**src/rtl/trigger_merge_n.sv**
```systemverilog
// trigger_merge_n: priority-merges NSRC trigger sources with dead-time lockout,
// a one-deep pending store and forwarded/dropped counters.
module trigger_merge_n #(
  parameter int NSRC = 4,
  parameter int DTW = 16
) (
  input  logic              clk,
  input  logic              reset,
  input  logic              sync,
  input  logic [5*NSRC-1:0] src,
  input  logic [NSRC-1:0]   src_ena,
  input  logic [DTW-1:0]    dead_time,
  input  logic              pend_ena,
  input  logic              clear,
  output logic [4:0]        trg_out,
  output logic [2:0]        trg_src,
  output logic              trg_valid,
  output logic              busy,
  output logic [31:0]       trg_count,
  output logic [15:0]       drop_count
);
  typedef enum logic {IDLE, DEAD} state_t;
  state_t state, state_nxt;
  logic [DTW-1:0] dcnt;
  logic [NSRC-1:0] req;
  logic [4:0] win_code, pend_code;
  logic [2:0] win_idx, pend_idx;
  logic pend_v, any, multi, fwd_pend, fwd_new, fwd, cap, drop;
  always_comb begin
    req = '0;
    win_code = '0;
    win_idx = '0;
    for (int i = NSRC - 1; i >= 0; i--) begin
      req[i] = src_ena[i] && |src[5*i +: 5];
      if (req[i]) begin
        win_code = src[5*i +: 5];
        win_idx = 3'(i);
      end
    end
  end
  assign any = |req;
  assign multi = |(req & (req - NSRC'(1)));
  always_ff @(posedge clk or negedge reset)
    if (!reset) state <= IDLE;
    else if (sync) state <= clear ? IDLE : state_nxt;
  always_comb
    state_nxt = (state == IDLE) ? ((fwd && dead_time != '0) ? DEAD : IDLE)
                                : ((dcnt == '0) ? IDLE : DEAD);
  // A pending trigger takes the IDLE slot ahead of anything new that cycle.
  always_comb begin
    busy = state == DEAD;
    fwd_pend = !busy && pend_v;
    fwd_new = !busy && !pend_v && any;
    fwd = fwd_pend || fwd_new;
    cap = busy && any && pend_ena && !pend_v;
    drop = (fwd_new || cap) ? multi : any;
  end
  always_ff @(posedge clk or negedge reset)
    if (!reset) begin
      trg_out <= '0;
      trg_src <= '0;
      trg_valid <= 1'b0;
      trg_count <= '0;
      drop_count <= '0;
      dcnt <= '0;
      pend_v <= 1'b0;
      pend_code <= '0;
      pend_idx <= '0;
    end else if (sync) begin
      if (clear) begin
        trg_valid <= 1'b0;
        trg_count <= '0;
        drop_count <= '0;
        dcnt <= '0;
        pend_v <= 1'b0;
      end else begin
        trg_valid <= fwd;
        if (fwd) begin
          trg_out <= fwd_pend ? pend_code : win_code;
          trg_src <= fwd_pend ? pend_idx : win_idx;
          trg_count <= trg_count + 32'd1;
        end
        if (fwd && dead_time != '0) dcnt <= dead_time - DTW'(1);
        else if (busy && dcnt != '0) dcnt <= dcnt - DTW'(1);
        if (fwd_pend) pend_v <= 1'b0;
        else if (cap) begin
          pend_v <= 1'b1;
          pend_code <= win_code;
          pend_idx <= win_idx;
        end
        if (drop && drop_count != 16'hFFFF) drop_count <= drop_count + 16'd1;
      end
    end
endmodule

```
**config.mk**
```make
export PLATFORM = ihp-sg13g2
export DESIGN_NAME = trigger_merge_n
export DESIGN_NICKNAME = d
export VERILOG_FILES = /design/src/rtl/trigger_merge_n.sv
export SDC_FILE = /design/constraint.sdc
export NUM_CORES = 1
export LEC_CHECK = 0
export BUFFER_PORTS_ARGS = -buffer_cell sg13g2_buf_2
export CAP_MARGIN = 0
export CORE_UTILIZATION = 57
export CTS_BUF_LIST = sg13g2_buf_16
export DETAILED_ROUTE_END_ITERATION = 6
export GPL_ROUTABILITY_DRIVEN = 1
export MAX_ROUTING_LAYER = Metal4
export PLACE_DENSITY = 0.79
export SLEW_MARGIN = 20
export SYNTH_ARGS = -nofsm -noshare
export SYNTH_HDL_FRONTEND = slang
export SYNTH_SLANG_ARGS = --single-unit
```
**constraint.sdc**
```tcl
create_clock -name clk -period 4.86 [get_ports clk]
set_clock_uncertainty 0.15 [all_clocks]
set_input_delay 0.972 -clock clk [delete_from_list [all_inputs] [get_ports clk]]
set_output_delay 0.972 -clock clk [all_outputs]
set_load 0.005 [all_outputs]
```
## Word level (Yosys, flattened, before mapping)

Cells that the tools add are included.

- Flip-flop bits (word level): 83
- Word-level logic and storage cells: 81
- Bits of input ports: 45
- Output and inout port bits: 58

- Bitwise gates (word level): 3
- $add $sub $neg: 5
- Mux-type cells: 26
- Equality and inequality tests: 1
- Reduce and logical (&&, ||, !) cells: 36

Operator list:

| operator | count |
|---|---|
| 16-bit two-way mux | 5 |
| 32-bit two-way mux | 2 |
| 32-bit by 1-bit adder with 32-bit output, second input constant | 1 |
| 16-bit nonzero test | 2 |
| 16-bit by 1-bit subtractor with 16-bit output, second input constant | 2 |
| 5-bit two-way mux | 5 |
| 5-bit OR reduction | 4 |
| 16-bit by 1-bit adder with 16-bit output, second input constant | 1 |
| 16-bit logical NOT | 1 |
| 16-bit != test, second input constant | 1 |
| 1-bit logical AND | 13 |
| 1-bit two-way mux | 9 |
| 3-bit two-way mux | 3 |
| 2-bit AND reduction | 4 |
| 4-bit OR reduction | 2 |
| 3-bit nonzero test | 2 |
| 4-bit bitwise AND | 1 |
| 2-bit two-way mux | 2 |
| 4-bit AND reduction | 1 |
| 2-bit nonzero test | 2 |
| 4-bit by 1-bit subtractor with 4-bit output, second input constant | 1 |
| 3-bit AND reduction | 1 |
| 1-bit logical NOT | 2 |
| 1-bit logical OR | 2 |
| 1-bit NOT | 2 |

## Depth between registers and ports, before layout

Gate-level depths: netlist of the first run.

- Word-level depth: 11
- Mapped depth: 11
- Mapped depth without buffers: 7

## Worst setup path after synthesis of the first run

Ideal clock, no wire load.

- Path type: input -> register
- From: input port src[7]
- To: register dcnt[14]
- Cell stages on the path: 9
- Buffers on the path: 2
- Data required time: 4582 ps
- Arrival time: 2160 ps
- Slack: 2422 ps
- Setup time: 128 ps
- Cell sequence: nor4_2 a21o_1 buf_2 nand4_1 o21ai_1 buf_1 mux2_1 xor2_1 o21ai_1

- Cells in the longest elaborated chain, start to end: 8
- Elaborated cells between the ends (all ways): 10
- Classes of those cells: mux (2); reduce/logical (8)

Ends and longest elaborated chain:

| element | line | RTL |
|---|---|---|
| start, declared | 10 | `input logic [5*NSRC-1:0] src,` |
| 5-bit OR reduction (*) | 34 | `req[i] = src_ena[i] && \|src[5*i +: 5];` |
| 1-bit logical AND (*) | 34 |  |
| 4-bit OR reduction (*) | 41 | `assign any = \|req;` |
| 1-bit logical AND (*) | 53 | `fwd_new = !busy && !pend_v && any;` |
| 1-bit logical OR (*) | 54 | `fwd = fwd_pend \|\| fwd_new;` |
| 1-bit logical AND (*) | 83 | `if (fwd && dead_time != '0) dcnt <= dead_time - DTW'(1);` |
| 3-bit nonzero test (no source line) or 16-bit two-way mux (tied branches) | - |  |
| 2-bit AND reduction (no source line) or 16-bit two-way mux (tied branches) | - |  |
| end signal, assigned | 83 |  |
| end signal, assigned | 84 | `else if (busy && dcnt != '0) dcnt <= dcnt - DTW'(1);` |
| end, declared | 24 | `logic [DTW-1:0] dcnt;` |

Every way passes the cells marked *; elsewhere a longest branch is shown, timed or not.
A chain may end at the register's enable or synchronous reset.

## Worst setup path after layout of the first run

- From: input port src[12]
- To: register trg_count[3]

- Cells in the longest elaborated chain, start to end: 7

Ends and longest elaborated chain:

| element | line | RTL |
|---|---|---|
| 5-bit OR reduction | 34 |  |
| 1-bit logical AND | 34 |  |
| 4-bit OR reduction | 41 |  |
| 1-bit logical AND | 53 |  |
| 1-bit logical OR | 54 |  |
| 2-bit nonzero test (no source line) | - |  |
| 2-bit AND reduction (no source line) | - |  |
| end signal, assigned | 81 | `trg_count <= trg_count + 32'd1;` |
| end, declared | 19 | `output logic [31:0] trg_count,` |

No other way between the ends.

==> results of run 1 <==
[per-layer routing]
layer	vias up	global-route usage (%)
Metal1	2502	-
Metal2	2290	28.43
Metal3	202	14.83
Metal4	0	0.2952
Metal5	-	-
[cells by family after synthesis]
family / Yosys count
AO/OA/AOI/OAI: 153
XOR/XNOR: 27
buffers and inverters: 63
flip-flops: 81
multiplexers: 10
other: 1
AND/OR/NAND/NOR: 281
[how the worst max path moves through the flow]
stage | endpoint | slack, ps | startpoint | cells after the start
floorplan | dcnt[14] | 2420 | src[7] | 9
global placement | trg_count[3] | 1720 | src[12] | 10
detailed placement | trg_count[3] | 1580 | src[12] | 10
CTS | trg_count[3] | 1810 | src[12] | 10
global route | trg_count[3] | 1590 | src[12] | 10
finish | trg_count[3] | 1780 | src[12] | 10
[per-stage QoR]
| stage | power [mW] | hold WS [ps] | utilization [%] | cell area (um2) |
|---|---|---|---|---|
| after floorplan | 1.205 | 113.3 | - | 9166 |
| after global placement | 1.292 | 122.6 | 63.37 | 9979 |
| after detailed placement | 1.303 | 127.2 | 63.37 | 9979 |
| after CTS | 2.051 | 134.7 | 68.79 | 10830 |
| after global routing | 2.116 | 142.7 | 68.79 | 10830 |
| final | 2.045 | 135.4 | 68.79 | 10830 |
[state kept, by name, indices dropped and copies added, names as in the netlist, 2 cells and up]
register    cells
drop_count     16
trg_src         2
pend_idx        2
dcnt           16
trg_count      32
pend_code       5
trg_out         5
[where the power goes]
| group | switching, mW | total, mW | internal [mW] |
|---|---|---|---|
| combinational | 0.145 | 0.243 | 0.0980 |
| sequential | 0.0445 | 1.06 | 1.01 |
| clock | 0.231 | 0.744 | 0.514 |
| total | 0.420 | 2.04 | 1.62 |
[cells in the mapped netlist (11+ instances only)]
library cell / count
dfrbpq_1: 81
o21ai_1: 80
nor2_1: 60
nand2_1: 55
a21oi_1: 48
nand3_1: 33
nand4_1: 28
buf_1: 25
inv_1: 21
and2_1: 18
xor2_1: 17
nor2b_1: 14
nor4_1: 13
nor3_1: 12
a21o_1: 11
[worst register-to-register path, delay by kind of cell (launching register included)]
| kind | cells | stage delay [ps] |
|---|---|---|
| buf+inv | 2 | 400 |
| flops | 1 | 200 |
| compound gates | 4 | 620 |
| simple gates | 3 | 780 |
[layout by cell type, fill, tap and decap left out, drive strengths merged]
cell / n
dfrbpq: 81
xor2: 17
mux2: 10
or2: 5
a21o: 11
a21oi: 50
and3: 2
and2: 18
xnor2: 10
a22oi: 8
a221oi: 4
nor2: 60
and4: 8
nand2b: 7
nand3b: 8
nor2b: 14
or3: 6
nand4: 28
nor4: 19
o21ai: 80
nand2: 55
tielo: 1
or4: 5
nor3: 13
nand3: 33
inv: 36
buf: 159
[cell type report]
class,count,area (um2),area share [%]
inverter,21,114.3,1.055
sequential,81,3968,36.63
clock buffer,17,771.1,7.119
multi-input combinational,471,4676,43.17
clock inverter,15,81.65,0.7538
timing repair buffer,142,1214,11.21
tie,1,7.258,0.06700
==> key figures, run 1 <==
Die
  • Die Ht: 161.8 um
  • Die Wd: 161.8 um
  • Initial core utilization: 58.21%
  • Core ar.: 15750 um2
  • Die area: 26180 um2
  • Row count: 33
  • IO Count: 103
  • Well Taps: 0

Synthesis
  • Post-Syn Area: 9166 um2
  • Compound-Gate Fraction of Synth Area: 16.09%
  • Ys flop type: dfrbpq_1
  • Seq/Total Area, Yosys: 43.29%
  • Synth top area share: 43.29%
  • Syn avg cell area: 14.88 um2
  • Synth warnings: 1
  • Mux share of post-synthesis cell area: 1.979%
  • Mapped Nets: 661
  • Cells after Synth: 616
  • Xor/xnor share of the synthesized area: 4.276%
  • Synth top area cells: dfrbpq_1 (43%), o21ai_1 (7.9%), nor2_1 (4.8%)
  • Combinational family with the most area after synthesis: simple AND/OR/NAND/NOR gates
  • Simple-Gate Fraction of Synth Area: 28.66%
  • Post-synth top area cell: dfrbpq_1
  • Cell variety after synth: 33
  • Synthesized flop and latch total: 81

Drt
  • DRT antenna net count: 0
  • Uppermost layer routed: Metal4
  • Vias: 4994
  • Wl on Metal2: 10.69 mm
  • DR WL Metal3: 8.272 mm
  • Vias per cell: 6.676
  • Drt first-iter violations: 434
  • DR DRC count: 0
  • DRT Pass-1 Iters: 5
  • DR WL Metal4: 1.155 mm
  • Routed Wire Length: 20.12 mm
  • Drt wl/cell: 26.89 um

GRT
  • Largest net degree at the start of global routing: 17
  • Gr usage total: 14.55%
  • Vias in the first global route: 4929
  • Initial antenna violation count: 0
  • First-pass GRT wire length: 32.21 mm
  • Grt ovf: 0

Clock tree
  • H-tree depth: 4
  • Skew-Pair Late Insertion Delay: 210 ps
  • Hold_buf cts: 0
  • Reg clk slew, reported paths: 20 ps
  • TritonCTS clock tree: done
  • Postcts setup bufs: 0
  • Clock Root Buffer: buf_16
  • CTS resizes: 0
  • Clk sinks: 81
  • Deepest clock path buffer count: 2
  • CTS Buf Count: 17

Layout
  • Layout area overhead: 18.17%
  • Final cell count without fillers: 748
  • Final nets: 780
  • FILL cells: 777
  • Ant diodes: 0
  • Proportion of layout cells with a drive suffix above 1: 16.98%

STA
  • Tcrit/Tclk final: 63.45%
  • Max-fanout violation count: 1
  • RSZ-0062 raised after global routing: false
  • Final Hold Viols: 0
  • Worst setup margin: 1776 ps
  • Worst slew margin: 79.40%
  • Slew Limit Fails: 0
  • Slew @ Worst Pin: 516.6 ps
  • Post-route minimum period: 3084 ps
  • # setup viols final: 0
  • Max Freq: 324.3 MHz
  • Setup TNS: 0 ps

Critical path
  • Crit-path cells: buf_2 -> nor4_2 -> a21oi_1 -> nor4_2 -> a21oi_1 -> o21ai_1 -> buf_1 -> buf_1 -> or4_1 -> nand3_1
  • R2R Setup Slk: 2570 ps
  • R2R depth: 9
  • Critical Path RT: 4800 ps
  • Critical R2R Launch: dcnt[1]
  • CP delay by family, top: compound AO/OA/AOI/OAI gates
  • Data arrival, critical path: 3020 ps
  • Max stage delay cell, worst path: o21ai_1
  • Critical path startpoint category: input port
  • Critical path buffers and inverters: 3
  • Crit Path Max Fanout: 8
  • CP Capture Type: register
  • Worst R2R End: dcnt[9]
  • WS Path Type: input port to register
  • Slowest stage delay, CP: 420 ps

Placement
  • Placed cell count: 716
  • I/O Buffers: 101
  • HPWL Detailed: 15.45 mm
  • Final GP Congestion: 0.6560
  • Placement Setup Slack: 1584 ps

Power
  • P per Cell Area: 188.8 nW/um2
  • Pleak: 370.9 nW
  • Maximum vdd drop: 2.576 mV

Status
  • Outcome: complete, but fails checks
  • Violated checks: fanout limit

Min path
  • Min-Delay Path Depth: 2
  • End of the worst hold path: pend_code[1]
  • Hold_sp: pend_code[1]
  • Worst hold path class: register to register

Run
  • Max-Cap Viols: 0
No activity file was read; power rests on OpenSTA's default activity.
==> run 2: changes to the inputs <==
==> constraint.sdc (replaced) <==
create_clock -name clk -period 2.9 [get_ports clk]
set_clock_uncertainty 0.15 [all_clocks]
set_input_delay 0.58 -clock clk [delete_from_list [all_inputs] [get_ports clk]]
set_output_delay 0.58 -clock clk [all_outputs]
set_load 0.005 [all_outputs]
==> key figures, run 2 (synthesis results as in run 1) <==
GRT
  • Vias in the first global route: 5039 (was 4929)
  • Largest net degree at the start of global routing: 17 (unchanged)
  • First-pass GRT wire length: 32.26 mm (was 32.21 mm)
  • Initial antenna violation count: 0 (unchanged)
  • Gr usage total: 14.52% (was 14.55%)
  • Grt ovf: 0 (unchanged)

Placement
  • Area after detailed placement: 10010 um2 (was 9979 um2)
  • HPWL Detailed: 15.17 mm (was 15.45 mm)
  • Final GP Congestion: 0.6731 (was 0.6560)
  • Placement Setup Slack: 335.4 ps (was 1584 ps)
  • Placed cell count: 719 (was 716)
  • I/O Buffers: 101 (unchanged)

Clock tree
  • TritonCTS clock tree: done (unchanged)
  • Postcts setup bufs: 0 (unchanged)
  • Reg clk slew, reported paths: 20 ps (about the same)
  • H-tree depth: 4 (unchanged)
  • CTS resizes: 0 (unchanged)
  • Skew-Pair Late Insertion Delay: 220 ps (was 210 ps)
  • Clk sinks: 81 (unchanged)
  • CTS Buf Count: 17 (unchanged)
  • Clock Root Buffer: buf_16 (unchanged)
  • Hold_buf cts: 0 (unchanged)
  • Deepest clock path buffer count: 2 (unchanged)

STA
  • Worst setup margin: 465.5 ps (was 1776 ps)
  • RSZ-0062 raised after global routing: false (unchanged)
  • Final Hold Viols: 0 (unchanged)
  • Setup TNS: 0 ps (unchanged)
  • Slew Limit Fails: 0 (unchanged)
  • Tcrit/Tclk final: 83.95%
  • Worst slew margin: 80.74% (was 79.40%)
  • Max Freq: 410.8 MHz
  • # setup viols final: 0 (unchanged)
  • Worst hold slack: 135.7 ps (was 135.4 ps)
  • Max-fanout violation count: 1 (unchanged)
  • Slew @ Worst Pin: 482.8 ps (was 516.6 ps)
  • Post-route minimum period: 2435 ps

Critical path
  • Crit Path Max Fanout: 8 (unchanged)
  • Worst R2R End: dcnt[7] (was dcnt[9])
  • R2R depth: 8 (was 9)
  • Critical path startpoint category: input port (unchanged)
  • Crit path to: dcnt[14] (was trg_count[3])
  • WS Path Type: input port to register (unchanged)
  • R2R Setup Slk: 860 ps (was 2570 ps)
  • CP Capture Type: register (unchanged)
  • Critical R2R Launch: dcnt[0] (was dcnt[1])
  • Data arrival, critical path: 2350 ps (was 3020 ps)
  • CP Launch Point: src[2] (was src[12])
  • Critical Path RT: 2810 ps (was 4800 ps)

Min path
  • Worst hold path class: register to register (unchanged)
  • Min-Delay Path Depth: 2 (unchanged)
  • Hold_sp: trg_out[0] (was pend_code[1])

Drt
  • DRT Pass-1 Iters: 4 (was 5)
  • Drt wl/cell: 26.54 um (was 26.89 um)
  • Routed Wire Length: 19.93 mm (was 20.12 mm)
  • Drt first-iter violations: 389 (was 434)
  • Wl on Metal2: 10.53 mm (was 10.69 mm)
  • Vias: 5002 (was 4994)
  • DR WL Metal4: 810 um (was 1.155 mm)
  • DR WL Metal3: 8.585 mm (was 8.272 mm)
  • DR DRC count: 0 (unchanged)
  • Vias per cell: 6.660 (was 6.676)
  • DRT antenna net count: 0 (unchanged)

Run
  • Max-Cap Viols: 0 (unchanged)

Layout
  • Most common cell after layout, fill and taps aside: buf_2 (unchanged)
  • Most frequent cells in the layout: buf_2 (104), dfrbpq_1 (81), o21ai_1 (80), nor2_1 (60), nand2_1 (55) (was buf_2 (101), dfrbpq_1 (81), o21ai_1 (80), nor2_1 (60), nand2_1 (55))
  • Most flop-heavy register: trg_count (unchanged)
  • Layout area overhead: 18.47% (was 18.17%)
  • Ant diodes: 0 (unchanged)
  • Final nets: 783 (was 780)
  • Max FFs per register: 32 (unchanged)
  • Fin util: 68.96% (was 68.79%)
  • Biggest regs: trg_count (32), dcnt (16), drop_count (16) (unchanged)
  • Final cell count without fillers: 751 (was 748)
  • Post-layout instance area: 10860 um2 (was 10830 um2)
  • Proportion of layout cells with a drive suffix above 1: 17.31% (was 16.98%)

Power
  • P per Cell Area: 315.0 nW/um2 (was 188.8 nW/um2)
  • Maximum vdd drop: 4.592 mV (was 2.576 mV)
  • Power after layout: 3.420 mW (was 2.045 mW)
  • Pleak: 362.3 nW (was 370.9 nW)

Status
  • Outcome: complete, but fails checks (unchanged)
  • Violated checks: fanout limit (unchanged)

Die
  • Initial core utilization: 58.21% (unchanged)
  • Die Wd: 161.8 um (unchanged)
  • Core ar.: 15750 um2 (unchanged)
  • Well Taps: 0 (unchanged)
  • IO Count: 103 (unchanged)
  • Row count: 33 (unchanged)
  • Die area: 26180 um2 (unchanged)
  • Die Ht: 161.8 um (unchanged)
## run 2: where the power goes
group | switching (mW) | total, mW | internal, mW
Clock | 0.378 | 1.24 | 0.860
Sequential | 0.0764 | 1.77 | 1.70
Combinational | 0.242 | 0.408 | 0.166
## run 2: final cells by class
| cell class | count | area, um2 |
|---|---|---|
| clock inverters | 15 | 81.65 |
| tie cells | 1 | 7.258 |
| repair buffers | 145 | 1241 |
| inverters | 21 | 114.3 |
| fillers | 806 | 4888 |
| clock buffers | 17 | 771.1 |
| flip-flops and latches | 81 | 3968 |
| multi-input cells | 471 | 4676 |
## run 2: how the worst min path moves through the flow
| stage | end | slack, ps |
|---|---|---|
| after CTS | pend_idx[1] | 140 |
| after global routing | trg_out[0] | 150 |
| after global placement | pend_code[4] | 120 |
| after detailed placement | pend_idx[1] | 130 |
| final | trg_out[0] | 140 |
| after floorplan | pend_idx[0] | 110 |
## run 2: critical path, stage by stage
cell	delay (ps)
buf_2	70
nor4_2	190
a21o_1	250
nand4_1	280
o21ai_1	470
mux2_1	280
xor2_1	120
o21ai_1	110
## run 2: per-layer routing
layer,track usage [%],vias to the layer above,part of all wire (%)
Metal2,26.95,2336,53
Metal1,-,2501,-
Metal5,-,-,0
Metal3,15.97,165,43
Metal4,0.1910,0,4.1
==> run 3: changes to the inputs <==
--- a/config.mk
+++ b/config.mk
@@ -7,12 +7,12 @@
 export LEC_CHECK = 0
 export BUFFER_PORTS_ARGS = -buffer_cell sg13g2_buf_2
 export CAP_MARGIN = 0
-export CORE_UTILIZATION = 57
+export CORE_UTILIZATION = 51
 export CTS_BUF_LIST = sg13g2_buf_16
 export DETAILED_ROUTE_END_ITERATION = 6
 export GPL_ROUTABILITY_DRIVEN = 1
 export MAX_ROUTING_LAYER = Metal4
-export PLACE_DENSITY = 0.79
+export PLACE_DENSITY = 0.75
 export SLEW_MARGIN = 20
 export SYNTH_ARGS = -nofsm -noshare
 export SYNTH_HDL_FRONTEND = slang
==> constraint.sdc (replaced) <==
create_clock -name clk -period 2.2 [get_ports clk]
set_clock_uncertainty 0.15 [all_clocks]
set_input_delay 0.44 -clock clk [delete_from_list [all_inputs] [get_ports clk]]
set_output_delay 0.44 -clock clk [all_outputs]
set_load 0.005 [all_outputs]
==> key figures, run 3 (synthesis results as in run 1) <==
GRT
  • Largest net degree at the start of global routing: 17 (unchanged)
  • Grt ovf: 0 (unchanged)
  • Vias in the first global route: 5023 (was 5039)
  • GR Util Metal2: 24.13% (was 26.95%)
  • Metal4 Track Usage GR: 0.1118% (was 0.1910%)
  • Top Usage Layer GRT: Metal2 (unchanged)
  • Gr usage total: 13.07% (was 14.52%)
  • Initial antenna violation count: 0 (unchanged)
  • GRT Metal3 Usage: 14.54% (was 15.97%)
  • First-pass GRT wire length: 31.71 mm (was 32.26 mm)

Status
  • Outcome: complete, but fails checks (unchanged)
  • Violated checks: fanout limit (unchanged)

Die
  • IO Count: 103 (unchanged)
  • Row count: 35 (was 33)
  • Die Ht: 169.1 um (was 161.8 um)
  • Well Taps: 0 (unchanged)
  • Core ar.: 17650 um2 (was 15750 um2)
  • Die area: 28580 um2 (was 26180 um2)
  • Initial core utilization: 51.92% (was 58.21%)
  • Die Wd: 169.1 um (was 161.8 um)

Placement
  • Final GP Congestion: 0.6157 (was 0.6731)
  • Placed cell count: 744 (was 719)
  • I/O Buffers: 101 (unchanged)
  • HPWL Detailed: 15.33 mm (was 15.17 mm)

STA
  • Post-route minimum period: 1985 ps
  • Max-fanout violation count: 1 (unchanged)
  • Final Hold Viols: 0 (unchanged)
  • Max Freq: 503.9 MHz
  • Slew @ Worst Pin: 418.0 ps (was 482.8 ps)
  • Worst slew margin: 83.33% (was 80.74%)
  • Tcrit/Tclk final: 90.21%
  • RSZ-0062 raised after global routing: false (unchanged)
  • # setup viols final: 0 (unchanged)
  • Slew Limit Fails: 0 (unchanged)
  • Setup TNS: 0 ps (unchanged)

Critical path
  • Crit Path Max Fanout: 8 (unchanged)
  • Max stage delay cell, worst path: nor4_2 (was o21ai_1)
  • Slowest stage delay, CP: 230 ps (was 470 ps)
  • Critical Path RT: 2140 ps (was 2810 ps)
  • Critical path startpoint category: input port (unchanged)
  • CP delay by family, top: simple AND/OR/NAND/NOR gates (was compound AO/OA/AOI/OAI gates)
  • WS Path Type: input port to register (unchanged)
  • Critical path buffers and inverters: 4 (was 1)
  • Data arrival, critical path: 1930 ps (was 2350 ps)
  • Crit-path cells: buf_2 -> nor4_2 -> a21oi_1 -> nor4_2 -> buf_1 -> a21oi_1 -> o21ai_1 -> buf_2 -> buf_1 -> or4_1 -> a21oi_1 (was buf_2 -> nor4_2 -> a21o_1 -> nand4_1 -> o21ai_1 -> mux2_1 -> xor2_1 -> o21ai_1)
  • Most frequent cell on the critical path: a21oi_1 (was o21ai_1)
  • CP Capture Type: register (unchanged)

Run
  • Max-Cap Viols: 0 (unchanged)

Layout
  • Biggest regs: trg_count (32), dcnt (16), drop_count (16) (unchanged)
  • FILL cells: 941 (was 806)
  • Ant diodes: 0 (unchanged)
  • Most flop-heavy register: trg_count (unchanged)
  • Max FFs per register: 32 (unchanged)
  • Final cell count without fillers: 776 (was 751)
  • Most common cell after layout, fill and taps aside: buf_2 (unchanged)
  • Proportion of layout cells with a drive suffix above 1: 17.27% (was 17.31%)
  • Layout area overhead: 20.59% (was 18.47%)
  • Final nets: 808 (was 783)
  • Most frequent cells in the layout: buf_2 (107), dfrbpq_1 (81), o21ai_1 (80), buf_1 (62), nor2_1 (60) (was buf_2 (104), dfrbpq_1 (81), o21ai_1 (80), nor2_1 (60), nand2_1 (55))

Min path
  • Worst hold path class: register to register (unchanged)

Clock tree
  • H-tree depth: 4 (unchanged)
  • CTS resizes: 0 (unchanged)
  • TritonCTS clock tree: done (unchanged)
  • Clk sinks: 81 (unchanged)
  • Hold_buf cts: 0 (unchanged)
  • Postcts setup bufs: 0 (unchanged)
  • Deepest clock path buffer count: 2 (unchanged)
  • Clock Root Buffer: buf_16 (unchanged)
  • Skew-Pair Late Insertion Delay: 220 ps (about the same)
  • Reg clk slew, reported paths: 20 ps (about the same)
  • CTS Buf Count: 17 (unchanged)

Drt
  • DR DRC count: 0 (unchanged)
  • DRT Pass-1 Iters: 4 (unchanged)
  • Drt wl/cell: 25.34 um (was 26.54 um)
  • Vias per cell: 6.437 (was 6.660)
  • Drt first-iter violations: 296 (was 389)
  • Vias: 4995 (was 5002)
  • Routed Wire Length: 19.66 mm (was 19.93 mm)
  • DRT antenna net count: 0 (unchanged)

Power
  • P per Cell Area: 408.1 nW/um2 (was 315.0 nW/um2)
  • Gate power share: 12.1% (was 11.9%)
  • Pleak: 475.5 nW (was 362.3 nW)
  • Maximum vdd drop: 7.514 mV (was 4.592 mV)
  • Switching Fraction: 20.15% (was 20.35%)
  • Pint: 3.601 mW (was 2.724 mW)
  • P_sw: 909.0 uW (was 696.1 uW)
  • Clock power frac: 36.1% (was 36.2%)
  • Flop pwr share: 51.8% (was 51.9%)
-- run 3: cell count changes in the layout (fill, tap and decap cells not counted), sizes merged --
cell,delta
buf,+25
-- run 3: final cells by class --
class / count / area [um2] / area share, %
flip-flops and latches: 81 / 3968 / 35.90
tie cells: 1 / 7.258 / 0.06566
clock inverters: 15 / 81.65 / 0.7387
repair buffers: 170 / 1435 / 12.98
clock buffers: 17 / 771.1 / 6.976
inverters: 21 / 114.3 / 1.034
multi-input cells: 471 / 4676 / 42.30
-- run 3: final timing paths --
check,start,endpoint,slack [ps],cells after the start
worst max-delay path,src[2],trg_count[7],220,11
worst min-delay path,pend_code[2],pend_code[2],130,2
worst max register to register,trg_count[0],trg_count[31],230,7
max in group asynchronous,reset,dcnt[13],1070,3
min in group asynchronous,reset,drop_count[4],280,1
worst min register to register,pend_code[2],pend_code[2],130,2
-- run 3: metal layers --
| layer | wire length [um] | vias to the layer above |
|---|---|---|
| Metal4 | 545 | 0 |
| Metal1 | - | 2554 |
| Metal2 | 10640 | 2317 |
| Metal3 | 8472 | 124 |
| Metal5 | 0 | - |
-- run 3: tightest hold or removal path: stages (launching register included) --
cell and delay, ps:
dfrbpq_1 170, nand2_1 30, o21ai_1 40
-- run 3: metrics by stage --
step | hold WS, ps | setup WS (ps) | total power [mW] | utilization [%] | area [um2]
after floorplan | 113.3 | 294.4 | 2.661 | - | 9166
after global placement | 121.5 | 86.51 | 2.874 | 57.78 | 10200
after detailed placement | 126.6 | 15.19 | 2.893 | 57.78 | 10200
after CTS | 133.7 | 248.9 | 4.530 | 62.61 | 11050
after global routing | 154.3 | 73.39 | 4.675 | 62.61 | 11050
final | 131.2 | 215.4 | 4.511 | 62.61 | 11050
-- run 3: power groups by stage --
stage / Clock, mW / Sequential (mW) / Combinational [mW]
after detailed placement: 0 / 2.35 / 0.543
final: 1.63 / 2.34 / 0.547
after global routing: 1.71 / 2.36 / 0.612
after CTS: 1.65 / 2.34 / 0.547
after floorplan: 0 / 2.32 / 0.338
after global placement: 0 / 2.34 / 0.530
